$ cat src/rtl/imem_loader_pkg.sv
// Shared types and constants for the instruction memory loader.
// Optional checksum stage is enabled by defining IMEM_LOADER_CHECKSUM_EN.
package imem_loader_pkg;

   typedef enum logic [2:0] {
      StIdle,
      StHdr,
      StData,
      StWrite,
`ifdef IMEM_LOADER_CHECKSUM_EN
      StChk,
`endif
      StDone
   } state_e;

   localparam int unsigned WORD_BYTES = 4;
   localparam int unsigned LANE_W     = 8;

   // Big-endian lane placement: first byte lands in the top of the word.
   localparam int unsigned LANE0_LSB = 24;
   localparam int unsigned LANE1_LSB = 16;
   localparam int unsigned LANE2_LSB = 8;
   localparam int unsigned LANE3_LSB = 0;

   localparam logic [31:0] DEFAULT_BASE_ADDR = 32'h0000_0000;
   localparam int unsigned DEFAULT_MAX_WORDS = 256;

   function automatic int unsigned lane_lsb(input logic [1:0] lane);
      unique case (lane)
         2'd0:    return LANE0_LSB;
         2'd1:    return LANE1_LSB;
         2'd2:    return LANE2_LSB;
         default: return LANE3_LSB;
      endcase
   endfunction

endpackage

$ cat src/rtl/imem_loader_if.sv
// Byte stream handshake plus instruction memory write port.
// master: loader side; slave: byte source and memory side.
interface imem_loader_if;
   logic        in_valid;
   logic [7:0]  in_data;
   logic        in_ready;
   logic        mem_we;
   logic [31:0] mem_addr;
   logic [31:0] mem_wdata;

   modport master (
      input  in_valid,
      input  in_data,
      output in_ready,
      output mem_we,
      output mem_addr,
      output mem_wdata
   );

   modport slave (
      output in_valid,
      output in_data,
      input  in_ready,
      input  mem_we,
      input  mem_addr,
      input  mem_wdata
   );
endinterface

$ cat src/rtl/imem_loader_byte_assembler.sv
// Collects four stream bytes into one big-endian instruction word.
module byte_assembler
   import imem_loader_pkg::*;
(
   input  logic        clk,
   input  logic        reset_n,
   input  logic [7:0]  byte_i,
   input  logic        accept_i,
   input  logic        clear_i,
   output logic [31:0] word_o,
   output logic        word_full_o
);

   logic [1:0]  lane_q, lane_d;
   logic [31:0] word_q, word_d;

   // Next lane/word: clear wins, otherwise drop the accepted byte into its lane.
   always_comb begin
      lane_d = lane_q;
      word_d = word_q;
      if (clear_i) begin
         lane_d = 2'd0;
         word_d = '0;
      end else if (accept_i) begin
         word_d[lane_lsb(lane_q) +: LANE_W] = byte_i;
         lane_d = lane_q + 2'd1;
      end
   end

   // Lane counter and word register.
   always_ff @(posedge clk or negedge reset_n) begin
      if (!reset_n) begin
         lane_q <= 2'd0;
         word_q <= '0;
      end else begin
         lane_q <= lane_d;
         word_q <= word_d;
      end
   end

   // Full is flagged in the cycle the last lane is being accepted.
   always_comb begin
      word_o      = word_q;
      word_full_o = accept_i && (lane_q == 2'(WORD_BYTES - 1));
   end

endmodule

$ cat src/rtl/imem_loader.sv
// Loads a program image from a byte stream into instruction memory.
// Define IMEM_LOADER_CHECKSUM_EN to require a trailing XOR checksum byte.
module imem_loader
   import imem_loader_pkg::*;
#(
   parameter logic [31:0] BASE_ADDR = DEFAULT_BASE_ADDR,
   parameter int unsigned MAX_WORDS = DEFAULT_MAX_WORDS
) (
   input  logic            clk,
   input  logic            reset_n,
   input  logic            start,
   imem_loader_if.master   bus,
   output logic            busy,
   output logic            done,
   output logic            error,
   output logic            cpu_hold
);

   state_e      state_q, state_d;
   logic [31:0] addr_q, addr_d;
   logic [7:0]  remain_q, remain_d;
   logic        error_q, error_d;
   logic        accept, start_load, hdr_bad, word_full;
   logic [31:0] word;
`ifdef IMEM_LOADER_CHECKSUM_EN
   logic [7:0]  xor_q, xor_d;
`endif

   assign accept     = bus.in_valid && bus.in_ready;
   assign start_load = start && (state_q == StIdle || state_q == StDone);
   assign hdr_bad    = (bus.in_data == 8'd0) || (32'(bus.in_data) > MAX_WORDS);

   byte_assembler u_asm (
      .clk         (clk),
      .reset_n     (reset_n),
      .byte_i      (bus.in_data),
      .accept_i    (accept && state_q == StData),
      .clear_i     (start_load),
      .word_o      (word),
      .word_full_o (word_full)
   );

   // State register.
   always_ff @(posedge clk or negedge reset_n) begin
      if (!reset_n) state_q <= StIdle;
      else          state_q <= state_d;
   end

   // Next-state logic.
   always_comb begin
      state_d = state_q;
      unique case (state_q)
         StIdle, StDone: if (start) state_d = StHdr;
         StHdr:          if (accept) state_d = hdr_bad ? StIdle : StData;
         StData:         if (word_full) state_d = StWrite;
         StWrite: begin
            if (remain_q == 8'd1) begin
`ifdef IMEM_LOADER_CHECKSUM_EN
               state_d = StChk;
`else
               state_d = StDone;
`endif
            end else begin
               state_d = StData;
            end
         end
`ifdef IMEM_LOADER_CHECKSUM_EN
         StChk:          if (accept) state_d = (bus.in_data == xor_q) ? StDone : StIdle;
`endif
         default:        state_d = StIdle;
      endcase
   end

   // Address, remaining-word, error and checksum next-state.
   always_comb begin
      addr_d   = addr_q;
      remain_d = remain_q;
      error_d  = error_q;
`ifdef IMEM_LOADER_CHECKSUM_EN
      xor_d    = xor_q;
      if (state_q == StData && accept) xor_d = xor_q ^ bus.in_data;
      if (state_q == StChk && accept && bus.in_data != xor_q) error_d = 1'b1;
      if (start_load) xor_d = 8'd0;
`endif
      if (start_load) begin
         addr_d  = BASE_ADDR;
         error_d = 1'b0;
      end
      if (state_q == StHdr && accept) begin
         if (hdr_bad) error_d  = 1'b1;
         else         remain_d = bus.in_data;
      end
      if (state_q == StWrite) begin
         addr_d   = addr_q + 32'd4;
         remain_d = remain_q - 8'd1;
      end
   end

   // Datapath registers.
   always_ff @(posedge clk or negedge reset_n) begin
      if (!reset_n) begin
         addr_q   <= BASE_ADDR;
         remain_q <= 8'd0;
         error_q  <= 1'b0;
`ifdef IMEM_LOADER_CHECKSUM_EN
         xor_q    <= 8'd0;
`endif
      end else begin
         addr_q   <= addr_d;
         remain_q <= remain_d;
         error_q  <= error_d;
`ifdef IMEM_LOADER_CHECKSUM_EN
         xor_q    <= xor_d;
`endif
      end
   end

   // Outputs decoded from state so mem_we drops as soon as reset asserts.
   always_comb begin
      bus.in_ready  = (state_q == StHdr) || (state_q == StData)
`ifdef IMEM_LOADER_CHECKSUM_EN
                      || (state_q == StChk)
`endif
                      ;
      bus.mem_we    = (state_q == StWrite);
      bus.mem_addr  = addr_q;
      bus.mem_wdata = word;
      busy          = (state_q != StIdle) && (state_q != StDone);
      cpu_hold      = busy;
      done          = (state_q == StDone);
      error         = error_q;
   end

endmodule

$ cat src/flat_wrapper.sv
// flat-port wrapper written by rule: the top's interface ports become plain ports
module imem_loader_flat import imem_loader_pkg::*;
#(
   parameter logic [31:0] BASE_ADDR = DEFAULT_BASE_ADDR,
   parameter int unsigned MAX_WORDS = DEFAULT_MAX_WORDS
)
  (clk, reset_n, start, busy, done, error, cpu_hold, bus_in_valid, bus_in_data, bus_in_ready, bus_mem_we, bus_mem_addr, bus_mem_wdata);
  imem_loader_if bus_i ();
  input  logic clk;
  input  logic reset_n;
  input  logic start;
  output logic busy;
  output logic done;
  output logic error;
  output logic cpu_hold;
  input wire logic [$bits(bus_i.in_valid)-1:0] bus_in_valid;
  input wire logic [$bits(bus_i.in_data)-1:0] bus_in_data;
  output wire logic [$bits(bus_i.in_ready)-1:0] bus_in_ready;
  output wire logic [$bits(bus_i.mem_we)-1:0] bus_mem_we;
  output wire logic [$bits(bus_i.mem_addr)-1:0] bus_mem_addr;
  output wire logic [$bits(bus_i.mem_wdata)-1:0] bus_mem_wdata;
  assign bus_i.in_valid = bus_in_valid;
  assign bus_i.in_data = bus_in_data;
  assign bus_in_ready = bus_i.in_ready;
  assign bus_mem_we = bus_i.mem_we;
  assign bus_mem_addr = bus_i.mem_addr;
  assign bus_mem_wdata = bus_i.mem_wdata;
  imem_loader #(.BASE_ADDR(BASE_ADDR), .MAX_WORDS(MAX_WORDS)) u_core (.clk(clk), .reset_n(reset_n), .start(start), .bus(bus_i), .busy(busy), .done(done), .error(error), .cpu_hold(cpu_hold));
endmodule
$ cat config.mk
export PLATFORM = asap7
export DESIGN_NAME = imem_loader_flat
export DESIGN_NICKNAME = d
export VERILOG_FILES = /design/src/rtl/imem_loader_pkg.sv /design/src/rtl/imem_loader_if.sv /design/src/rtl/imem_loader_byte_assembler.sv /design/src/rtl/imem_loader.sv /design/src/flat_wrapper.sv
export SDC_FILE = /design/constraint.sdc
export NUM_CORES = 1
export LEC_CHECK = 0
export BUFFER_PORTS_ARGS = -buffer_cell BUFx2_ASAP7_75t_R
export CAP_MARGIN = 20
export CORE_ASPECT_RATIO = 2
export CORE_MARGIN = 1
export CORE_UTILIZATION = 61
export CORNER = TC
export DETAILED_ROUTE_END_ITERATION = 7
export PLACE_DENSITY = 0.92
export SLEW_MARGIN = 15
export SYNTH_ARGS = -nofsm -noshare
export SYNTH_HDL_FRONTEND = slang
export SYNTH_SLANG_ARGS = --single-unit
$ cat constraint.sdc
# times in ps, capacitances in fF
create_clock -name clk -period 520 [get_ports clk]
set_clock_uncertainty 15 [all_clocks]
set_input_delay 104 -clock clk [delete_from_list [all_inputs] [get_ports clk]]
set_output_delay 104 -clock clk [all_outputs]
set_load 2 [all_outputs]
==> metrics.csv, run 1 <==
metric,value,unit
outcome,completed,
setup_violations,0,
required,401,ps
synth_area_per_cell,0.1359,um^2
grtUsageTotal,0.1095,
syn2layout_area_growth,20.41,%
dieWidth,8.953,um
crit_type,flip-flop to primary output,
post_synth_and_or_nand_nor_area_fraction,0.2145,
p_leak,47.93,nW
unrepaired_setup_endpoints_after_global_routing,false,
port_buffers,79,
post_synthesis_instance_area,58.99,um^2
slew_viol_final,0,
grt_start_max_net_pins,60,
synth_comb_area_leader,simple AND/OR/NAND/NOR gates,
complex_gate_fraction_of_the_synthesized_area,0.1992,
hold_violations,0,
post_drt_wl_per_cell,1.826,um
setup_total_negative_slack,0,ps
power-per-cell-area,8905,nW/um^2
worst_setup_hold_path_clk_slew,22,ps
detailedRoute.firstPassIterationCount,4,
detail_route.drc_violations,0,
synth_xor_area_frac,0.002719,
reg2reg_slack,131,ps
synth-warning-count,1,
postSynth.topFlopCell,DFFASRHQNx1,
via_count_of_the_first_global_routing_pass,4246,
cts.repair_timing.setup_buffer_count,0,
ir_drop,2.188,mV
post_cts_resize_count,0,
power.total,632.6,uW
drt_iter0_drc,92,
die-height,15.91,um
critPathArrivalTime,355,ps
slew_headroom,0.3898,
detailroute.via_count,4541,
worstMarginPinSlew,195.3,ps
finish.net_count,589,
drt-m2-wl,357,um
synth.yosys.seq_area_share,0.4884,
synth.top_cells.by_area,"DFFASRHQNx1 (49%), OA211x2 (9.9%), INVx1 (6.2%)",
num_antenna_cells,0,
r2r_end,u_core.remain_q[4]$_DFFE_PN0P_,
min_period_over_period,0.9110,
capturing_element_type_of_the_critical_path,primary output,
netlist_instances,434,
worst_skew_late_latency,63,ps
gp_congestion,0.5744,
synth_seq_cells,76,
floorplan.io_pins,82,
core-area,95.18,um^2
drv.max_cap_violation_count,0,
cts_bufs_inserted,9,
cts_num_sinks,76,
clock-root-buffer,BUFx4,
tritoncts,done,
dr_wl_m4,126,um
crit_path_start_kind,flip-flop,
worst_r2r_startpoint,u_core.state_q[2]$_DFFE_PN0P_,
globalRouteOverflowTotal,0,
critPathMaxFanout,14,
fp-row-count,51,
max_clock_freq,2111,MHz
postCtsHoldBufs,0,
viasPerCell,6.639,
drive_above_1_share,0.2938,
clk_path_buf_depth,2,
ys_types,30,
hold_class,input port to asynchronous set/reset pin,
grt_first_pass_wirelength,1.965,mm
design.die.area,142.4,um^2
r2r.worst_path.cells,6,
synthDominantCellAreaShare,0.4884,
synth-async-reset-ratio,1.000,
post-dp-hpwl,923.2,um
finalWorstPathRequiredPeriod,473.7,ps
synth_adder_area_share,0,
routed_wl,1.249,mm
htreeDepth,3,
start_util,0.6198,
wl_m3,720,um
antenna_violating_nets_post_route,0,
yosysTopAreaCell,DFFASRHQNx1,
-- registers in the layout, indices dropped and copies added (netlist names) --
name	cells
u_core.bus.mem_addr	30
u_core.error	1
u_core.remain_q	8
u_core.state_q	3
u_core.u_asm.lane_q	2
u_core.u_asm.word_o	32
-- layout by cell type, fill, tap and decap left out, types with 6 or more instances in the layout --
cell type,count
OR4x1,12
NAND2x1,40
TIEHIx1,76
AND3x1,18
NOR2x1,19
INVx1,84
OR3x1,17
OR2x2,11
AO21x1,35
BUFx2,83
OA211x2,50
AO32x1,6
BUFx4,9
DFFASRHQNx1,76
OR5x1,7
-- routing by layer --
metal	share of wire	up-vias	track usage
M6	0	0	0
M7	0	-	0
M1	-	1675	-
M3	0.58	318	0.2586
M4	0.10	52	0.03345
M5	0.035	0	0.03414
M2	0.29	2496	0.2013
-- Yosys cell counts (7+ instances only) --
master and instances:
INVx1 84, DFFASRHQNx1 76, OA211x2 50, NAND2x1 40, AO21x1 35, BUFx2 21, NOR2x1 19, AND3x1 18
OR3x1 17, OR4x1 12, OR2x2 11, OR5x1 7
-- worst max-delay path: stages (launching register included) --
cell,delay (ps)
DFFASRHQNx1,84
INVx1,32
OR3x1,66
INVx1,68
BUFx2,39
-- worst max path at each step --
stage	startpoint	end	slack (ps)
5_1_grt	u_core.state_q[2]$_DFFE_PN0P_	bus_mem_we	36
6_report	u_core.state_q[2]$_DFFE_PN0P_	bus_mem_we	46
2_1_floorplan	bus_in_data[7]	u_core.remain_q[1]$_DFFE_PN0P_	188
3_5_place_dp	u_core.state_q[2]$_DFFE_PN0P_	bus_mem_we	124
4_1_cts	u_core.state_q[1]$_DFFE_PN0P_	bus_mem_we	53
3_3_place_gp	u_core.state_q[1]$_DFFE_PN0P_	bus_mem_we	128
-- logic make-up after synthesis --
logic type,count (synthesis)
AND/OR/NAND/NOR,137
AO/OA/AOI/OAI,109
buffers and inverters,109
flip-flops,76
other,2
XOR/XNOR,1
-- report_power, final --
part           internal [mW]  switching [mW]
Combinational          0.137           0.140
Clock                 0.0521          0.0564
Sequential             0.201          0.0461
-- through the flow --
step	setup slack [ps]	instances	area [um^2]	hold slack, ps	util
global placement	128.5	668	69.40	45.98	0.7292
finish	46.27	684	71.03	34.17	0.7463
detailed placement	123.7	668	69.40	46.03	0.7292
CTS	52.78	684	71.03	34.47	0.7463
floorplan	188.4	510	62.31	40.15	-
global route	35.78	684	71.03	32.51	0.7463
-- final cells by class --
type / count / area [um^2]
Tie cell: 78 / 3.412
Clock inverter: 1 / 0.07290
Tap cell: 102 / 2.974
Clock buffer: 15 / 1.560
Timing Repair Buffer: 80 / 5.905
Fill cell: 498 / 24.14
Multi-Input combinational cell: 247 / 24.57
Inverter: 85 / 3.732
Sequential cell: 76 / 28.81
Power figures use the tool's default switching activity.
==> run 2, diff against run 1 <==
- BUFFER_PORTS_ARGS: -buffer_cell BUFx2_ASAP7_75t_R -> unset
- CORE_UTILIZATION: 61 -> 68
- DONT_BUFFER_PORTS: unset -> 1
==> run 2 against run 1 <==
  * Via count shrank 6.2%
  * Non-clock buffer count shrank 73
  * Wire length shrank 0.24%
  * Cell area shrank 7.5%
  * Worst setup slack gained 35 ps
  * Clock-buffer cell count shrank 1
  * Sequential share of layout area grew 3.3 points
  * Core utilization grew 3.0 points
  * Die area shrank 8.5%
  * Sequential cell count is the same
  * Register-to-register slack lost 5 ps
  * Global-route usage grew 0.76 points
  * Critical path type unchanged
==> metrics.csv, run 2 (synthesis gave the netlist of run 1 again) <==
metric,value,unit
globalRouteOverflowTotal,0,
clk_path_buf_depth,2,
required,401,ps
design.die.area,130.3,um^2
final_cell_mix,"INVx1 (84), DFFASRHQNx1 (76), TIEHIx1 (76), OA211x2 (50), NAND2x1 (40)",
largest_register_ffs,32,
capturing_element_type_of_the_critical_path,primary output,
tritoncts,done,
fp-row-count,48,
worstMarginPinSlew,139.5,ps
port_buffers,0,
cts.repair_timing.setup_buffer_count,0,
grtUsageTotal,0.1171,
detailroute.via_count,4259,
viasPerCell,7.040,
critPathArrivalTime,320,ps
num_antenna_cells,0,
htreeDepth,3,
crit_path_start_kind,flip-flop,
post_drt_wl_per_cell,2.060,um
hold_class,input port to asynchronous set/reset pin,
p_leak,40.86,nW
grt_first_pass_wirelength,1.926,mm
finish.net_count,516,
power.total,604.0,uW
outcome,completed,
routed_wl,1.246,mm
cts_num_sinks,76,
slew_headroom,0.5639,
slew_viol_final,0,
n_fill_cell,448,
gp_congestion,0.5514,
worst_setup_hold_path_clk_slew,24,ps
post-dp-hpwl,893.3,um
mostFrequentLayoutCell,INVx1,
postCtsHoldBufs,6,
floorplan.io_pins,82,
dieWidth,8.586,um
detail_route.drc_violations,0,
cts_bufs_inserted,9,
power-per-cell-area,9187,nW/um^2
setup.worst_path.start,u_core.state_q[2]$_DFFE_PN0P_,
worst_r2r_startpoint,u_core.state_q[2]$_DFFE_PN0P_,
min_period_over_period,0.8439,
setup_violations,0,
via_count_of_the_first_global_routing_pass,3980,
area_of_the_multi_input_gates,24.57,um^2
unrepaired_setup_endpoints_after_global_routing,false,
core-area,84.68,um^2
regArea,28.81,um^2
worst_skew_late_latency,63,ps
drv.max_cap_violation_count,0,
antenna_violating_nets_post_route,0,
die-height,15.17,um
drive_above_1_share,0.1925,
crit_type,flip-flop to primary output,
drt_iter0_drc,136,
post_cts_resize_count,0,
detailedRoute.firstPassIterationCount,4,
setup_total_negative_slack,0,ps
ir_drop,2.818,mV
syn2layout_area_growth,11.44,%
grt_start_max_net_pins,37,
critPathMaxFanout,14,
hold_violations,0,
whs,12.97,ps
max_clock_freq,2279,MHz
start_util,0.6966,
clock-root-buffer,BUFx4,
finalWorstPathRequiredPeriod,438.8,ps
==> run 2: changes by cell type in the layout (fill, tap and decap cells not counted) <==
| cell | change |
|---|---|
| BUFx3 | +1 |
| BUFx2 | -76 |
| BUFx8 | +1 |
| BUFx6f | -1 |
| INVx4 | +2 |
| BUFx10 | +1 |
| INVx3 | -1 |
==> run 2: metrics by stage <==
step / cells / utilization / setup slack (ps) / instance area (um^2)
after floorplan: 510 / - / 188.4 / 62.31
after global placement: 583 / 0.7488 / 137.6 / 63.41
after detailed placement: 583 / 0.7488 / 128.5 / 63.41
after CTS: 605 / 0.7763 / 86.08 / 65.74
after global routing: 605 / 0.7763 / 69.69 / 65.74
final: 605 / 0.7763 / 81.19 / 65.74
==> run 2: path summary, 6_finish.rpt <==
| path | endpoint | slack [ps] | cells after the start |
|---|---|---|---|
| hold reg to reg | u_core.error$_DFF_PN0_ | 46 | 1 |
| setup reg to reg | u_core.remain_q[4]$_DFFE_PN0P_ | 126 | 6 |
| max in group asynchronous | u_core.bus.mem_addr[25]$_DFFE_PN0P_ | 418 | 1 |
| setup / recovery | bus_mem_we | 81 | 3 |
| hold / removal | u_core.u_asm.word_o[12]$_DFFE_PN0P_ | 13 | 1 |
| min in group clk | u_core.state_q[0]$_DFFE_PN0P_ | 31 | 2 |
==> run 2: per-layer routing <==
metal  global-route usage  wire (um)  vias to the layer above
M2                 0.2085        345                     2330
M3                 0.2703        696                      343
M4                0.04614        144                       57
M5                0.04306         61                        0
M7                      0          0                        -
M6                      0          0                        0
M1                      -          -                     1529
==> run 2: critical path: stages, from the launching register on <==
cell and delay [ps]:
DFFASRHQNx1 85, INVx1 32, OR3x1 66, INVx1 70
==> run 2: final cells by class <==
| class | count | area share |
|---|---|---|
| well taps | 96 | 0.04258 |
| flip-flops and latches | 76 | 0.4382 |
| clock inverters | 2 | 0.002661 |
| multi-input cells | 247 | 0.3737 |
| clock buffers | 14 | 0.02617 |
| inverters | 85 | 0.05678 |
| repair buffers | 7 | 0.007984 |
| tie cells | 78 | 0.05190 |
==> run 2: power by group <==
| group | internal [mW] | switching (mW) | total (mW) |
|---|---|---|---|
| clock network | 0.0619 | 0.0588 | 0.121 |
| logic | 0.107 | 0.129 | 0.236 |
| registers | 0.201 | 0.0465 | 0.247 |
==> run 3, diff against run 2 <==
- ABC_AREA: unset -> 1
- CORE_UTILIZATION: 68 -> 58
- PLACE_DENSITY: 0.92 -> 0.84
- clock period: 520 -> 380 ps (I/O delays scaled with it)
==> run 3 against run 2 <==
  * Cell area up 20%
  * Register-to-register slack worse by 83 ps
  * Synthesized area up 19%
  * Combinational power up 36%
  * Worst setup slack worse by 71 ps
  * Critical path depth up 1
  * Sequential power up 8%
  * Global-route usage down 0.76 points
  * Clock-buffer cell count down 5
  * Worst hold slack worse by 1.6 ps
  * Via count up 12%
  * Largest cell class is now multi-input combinational cells
==> metrics.csv, run 3 <==
metric,value,unit
crit_type,flip-flop to primary output,
syn2layout_area_growth,12.71,%
synth.top_cells.by_area,"DFFASRHQNx1 (41%), NOR2x1 (11%), OAI22x1 (8.1%)",
design.die.area,171.5,um^2
ir_drop,2.907,mV
netlist_instances,515,
internal_power,371.8,uW
setup_total_negative_slack,0,ps
drt-m2-wl,398,um
htreeDepth,3,
p_comb_frac,0.431,
dieWidth,9.773,um
antenna_violating_nets_post_route,0,
hold_class,input port to asynchronous set/reset pin,
largest_register_ffs,32,
power_frac_seq,0.356,
min_period_over_period,0.9733,
synth-warning-count,1,
ys_types,33,
die-height,17.55,um
detail_route.drc_violations,0,
critical_path.max_stage_delay,82,ps
clock-root-buffer,BUFx4,
detailedRoute.firstPassIterationCount,4,
fp-row-count,57,
wl_m3,899,um
capturing_element_type_of_the_critical_path,primary output,
power-per-cell-area,9463,nW/um^2
hold_violations,0,
worstMarginPinSlew,169.7,ps
cts_num_sinks,76,
finalWorstPathRequiredPeriod,369.9,ps
worst_setup_hold_path_clk_slew,30,ps
core-area,118.8,um^2
num_antenna_cells,0,
final_cell_mix,"NOR2x1 (90), INVx1 (81), DFFASRHQNx1 (76), TIEHIx1 (76), NAND2x1 (61)",
max_clock_freq,2704,MHz
outcome,completed,
post_drt_wl_per_cell,2.138,um
worst_skew_late_latency,66,ps
slew_viol_final,0,
drt_iter0_drc,97,
dr_wl_m4,129,um
synth.yosys.seq_area_share,0.4110,
grt_start_max_net_pins,77,
slew_headroom,0.4696,
drv.max_cap_violation_count,0,
detailroute.via_count,4762,
floorplan.io_pins,82,
critPathMaxFanout,19,
sw_frac_of_total,0.5026,
mostFrequentLayoutCell,NOR2x1,
post_synthesis_instance_area,70.10,um^2
via_count_of_the_first_global_routing_pass,4714,
synth_seq_cells,76,
postSynth.topFlopCell,DFFASRHQNx1,
clock_network_power_share,0.214,
post-dp-hpwl,1.221,mm
n_fill_cell,650,
grt_first_pass_wirelength,2.344,mm
synthDominantCellAreaShare,0.4110,
synth_area_per_cell,0.1361,um^2
r2r.worst_path.cells,7,
finish.net_count,610,
cts_bufs_inserted,9,
routed_wl,1.533,mm
globalRouteOverflowTotal,0,
port_buffers,0,
start_util,0.5899,
drive_above_1_share,0.1459,
synth-async-reset-ratio,1.000,
ys_top_cells_by_count,"NOR2x1 (90), INVx1 (81), DFFASRHQNx1 (76), NAND2x1 (61), OAI22x1 (39)",
required,289,ps
grtUsageTotal,0.1095,
gp_congestion,0.5979,
yosysTopAreaCell,DFFASRHQNx1,
p_switching,375.8,uW
cp_cell_sequence,NOR2x1 > NAND2x1 > INVx4 > BUFx6f,
unrepaired_setup_endpoints_after_global_routing,false,
setup_violations,0,
crit_path_start_kind,flip-flop,
whs,11.40,ps
critical-path-slowest-cell,DFFASRHQNx1,
clk_path_buf_depth,2,
viasPerCell,6.642,
synthMostInstantiatedCell,NOR2x1,
tritoncts,done,
p_leak,47.78,nW
finish.utilization,0.6648,
critPathArrivalTime,279,ps
[run 3: layer usage]
metal,GRT usage,part of all wire
M5,0.05978,0.068
M2,0.1750,0.26
M6,0,0
M4,0.03015,0.084
M3,0.2655,0.59
M7,0,0
[run 3: power by group through the flow]
stage,clock [mW],combinational [mW],sequential [mW]
floorplan,0,0.292,0.263
global placement,0,0.309,0.269
detailed placement,0,0.315,0.270
CTS,0.161,0.321,0.265
global route,0.167,0.336,0.268
finish,0.160,0.322,0.266
[run 3: worst paths after layout]
kind                                                        to  slack (ps)                                start
min in group clk            u_core.u_asm.lane_q[0]$_DFFE_PN0P_          12                         bus_in_valid
setup reg to reg                u_core.remain_q[0]$_DFFE_PN0P_          43        u_core.state_q[0]$_DFFE_PN0P_
hold / removal             u_core.bus.mem_addr[30]$_DFFE_PN0P_          11                              reset_n
setup / recovery                                    bus_mem_we          10        u_core.state_q[0]$_DFFE_PN0P_
max in group asynchronous  u_core.bus.mem_addr[29]$_DFFE_PN0P_         278                              reset_n
hold reg to reg            u_core.u_asm.word_o[29]$_DFFE_PN0P_          40  u_core.u_asm.word_o[29]$_DFFE_PN0P_
[run 3: logic make-up after synthesis]
family,synth area share
and+or+nand+nor,0.2978
xor gates and xnor gates,0.01830
buffers and inverters,0.07508
AOI/OAI and AO/OA,0.1965
other,0.001248
DFF,0.4110
[run 3: critical path: cells and delay by family, from the launching register on]
kind | cells | cell delay, ps
simple gates | 2 | 61
buf+inv | 2 | 65
flops | 1 | 82
[run 3: final cells by class]
type	count	area (um^2)	share of cell area
tie	78	3.412	0.04318
tap	114	3.324	0.04207
sequential	76	28.81	0.3646
clock buffer	9	0.9185	0.01163
inverter	87	3.937	0.04982
timing repair buffer	10	1.021	0.01292
clock inverter	7	1.648	0.02085
multi-input combinational	336	35.94	0.4549
[run 3: repair_timing]
| item | in CTS | in global routing |
|---|---|---|
| endpoints found under the setup margin | 1 | 1 |
| endpoints found under the hold margin | 79 | 9 |
| setup buffers | 0 | 1 |
| hold buffers | 4 | 1 |
[run 3: per-stage QoR]
step                instances  power [mW]  cell area (um^2)  worst slack [ps]
global route              717      0.7712             79.01            0.2423
CTS                       715      0.7476             78.83             6.039
floorplan                 591      0.5557             73.42             88.06
detailed placement        695      0.5853             75.86             57.86
global placement          695      0.5774             75.86             66.31
finish                    717      0.7477             79.01             10.14
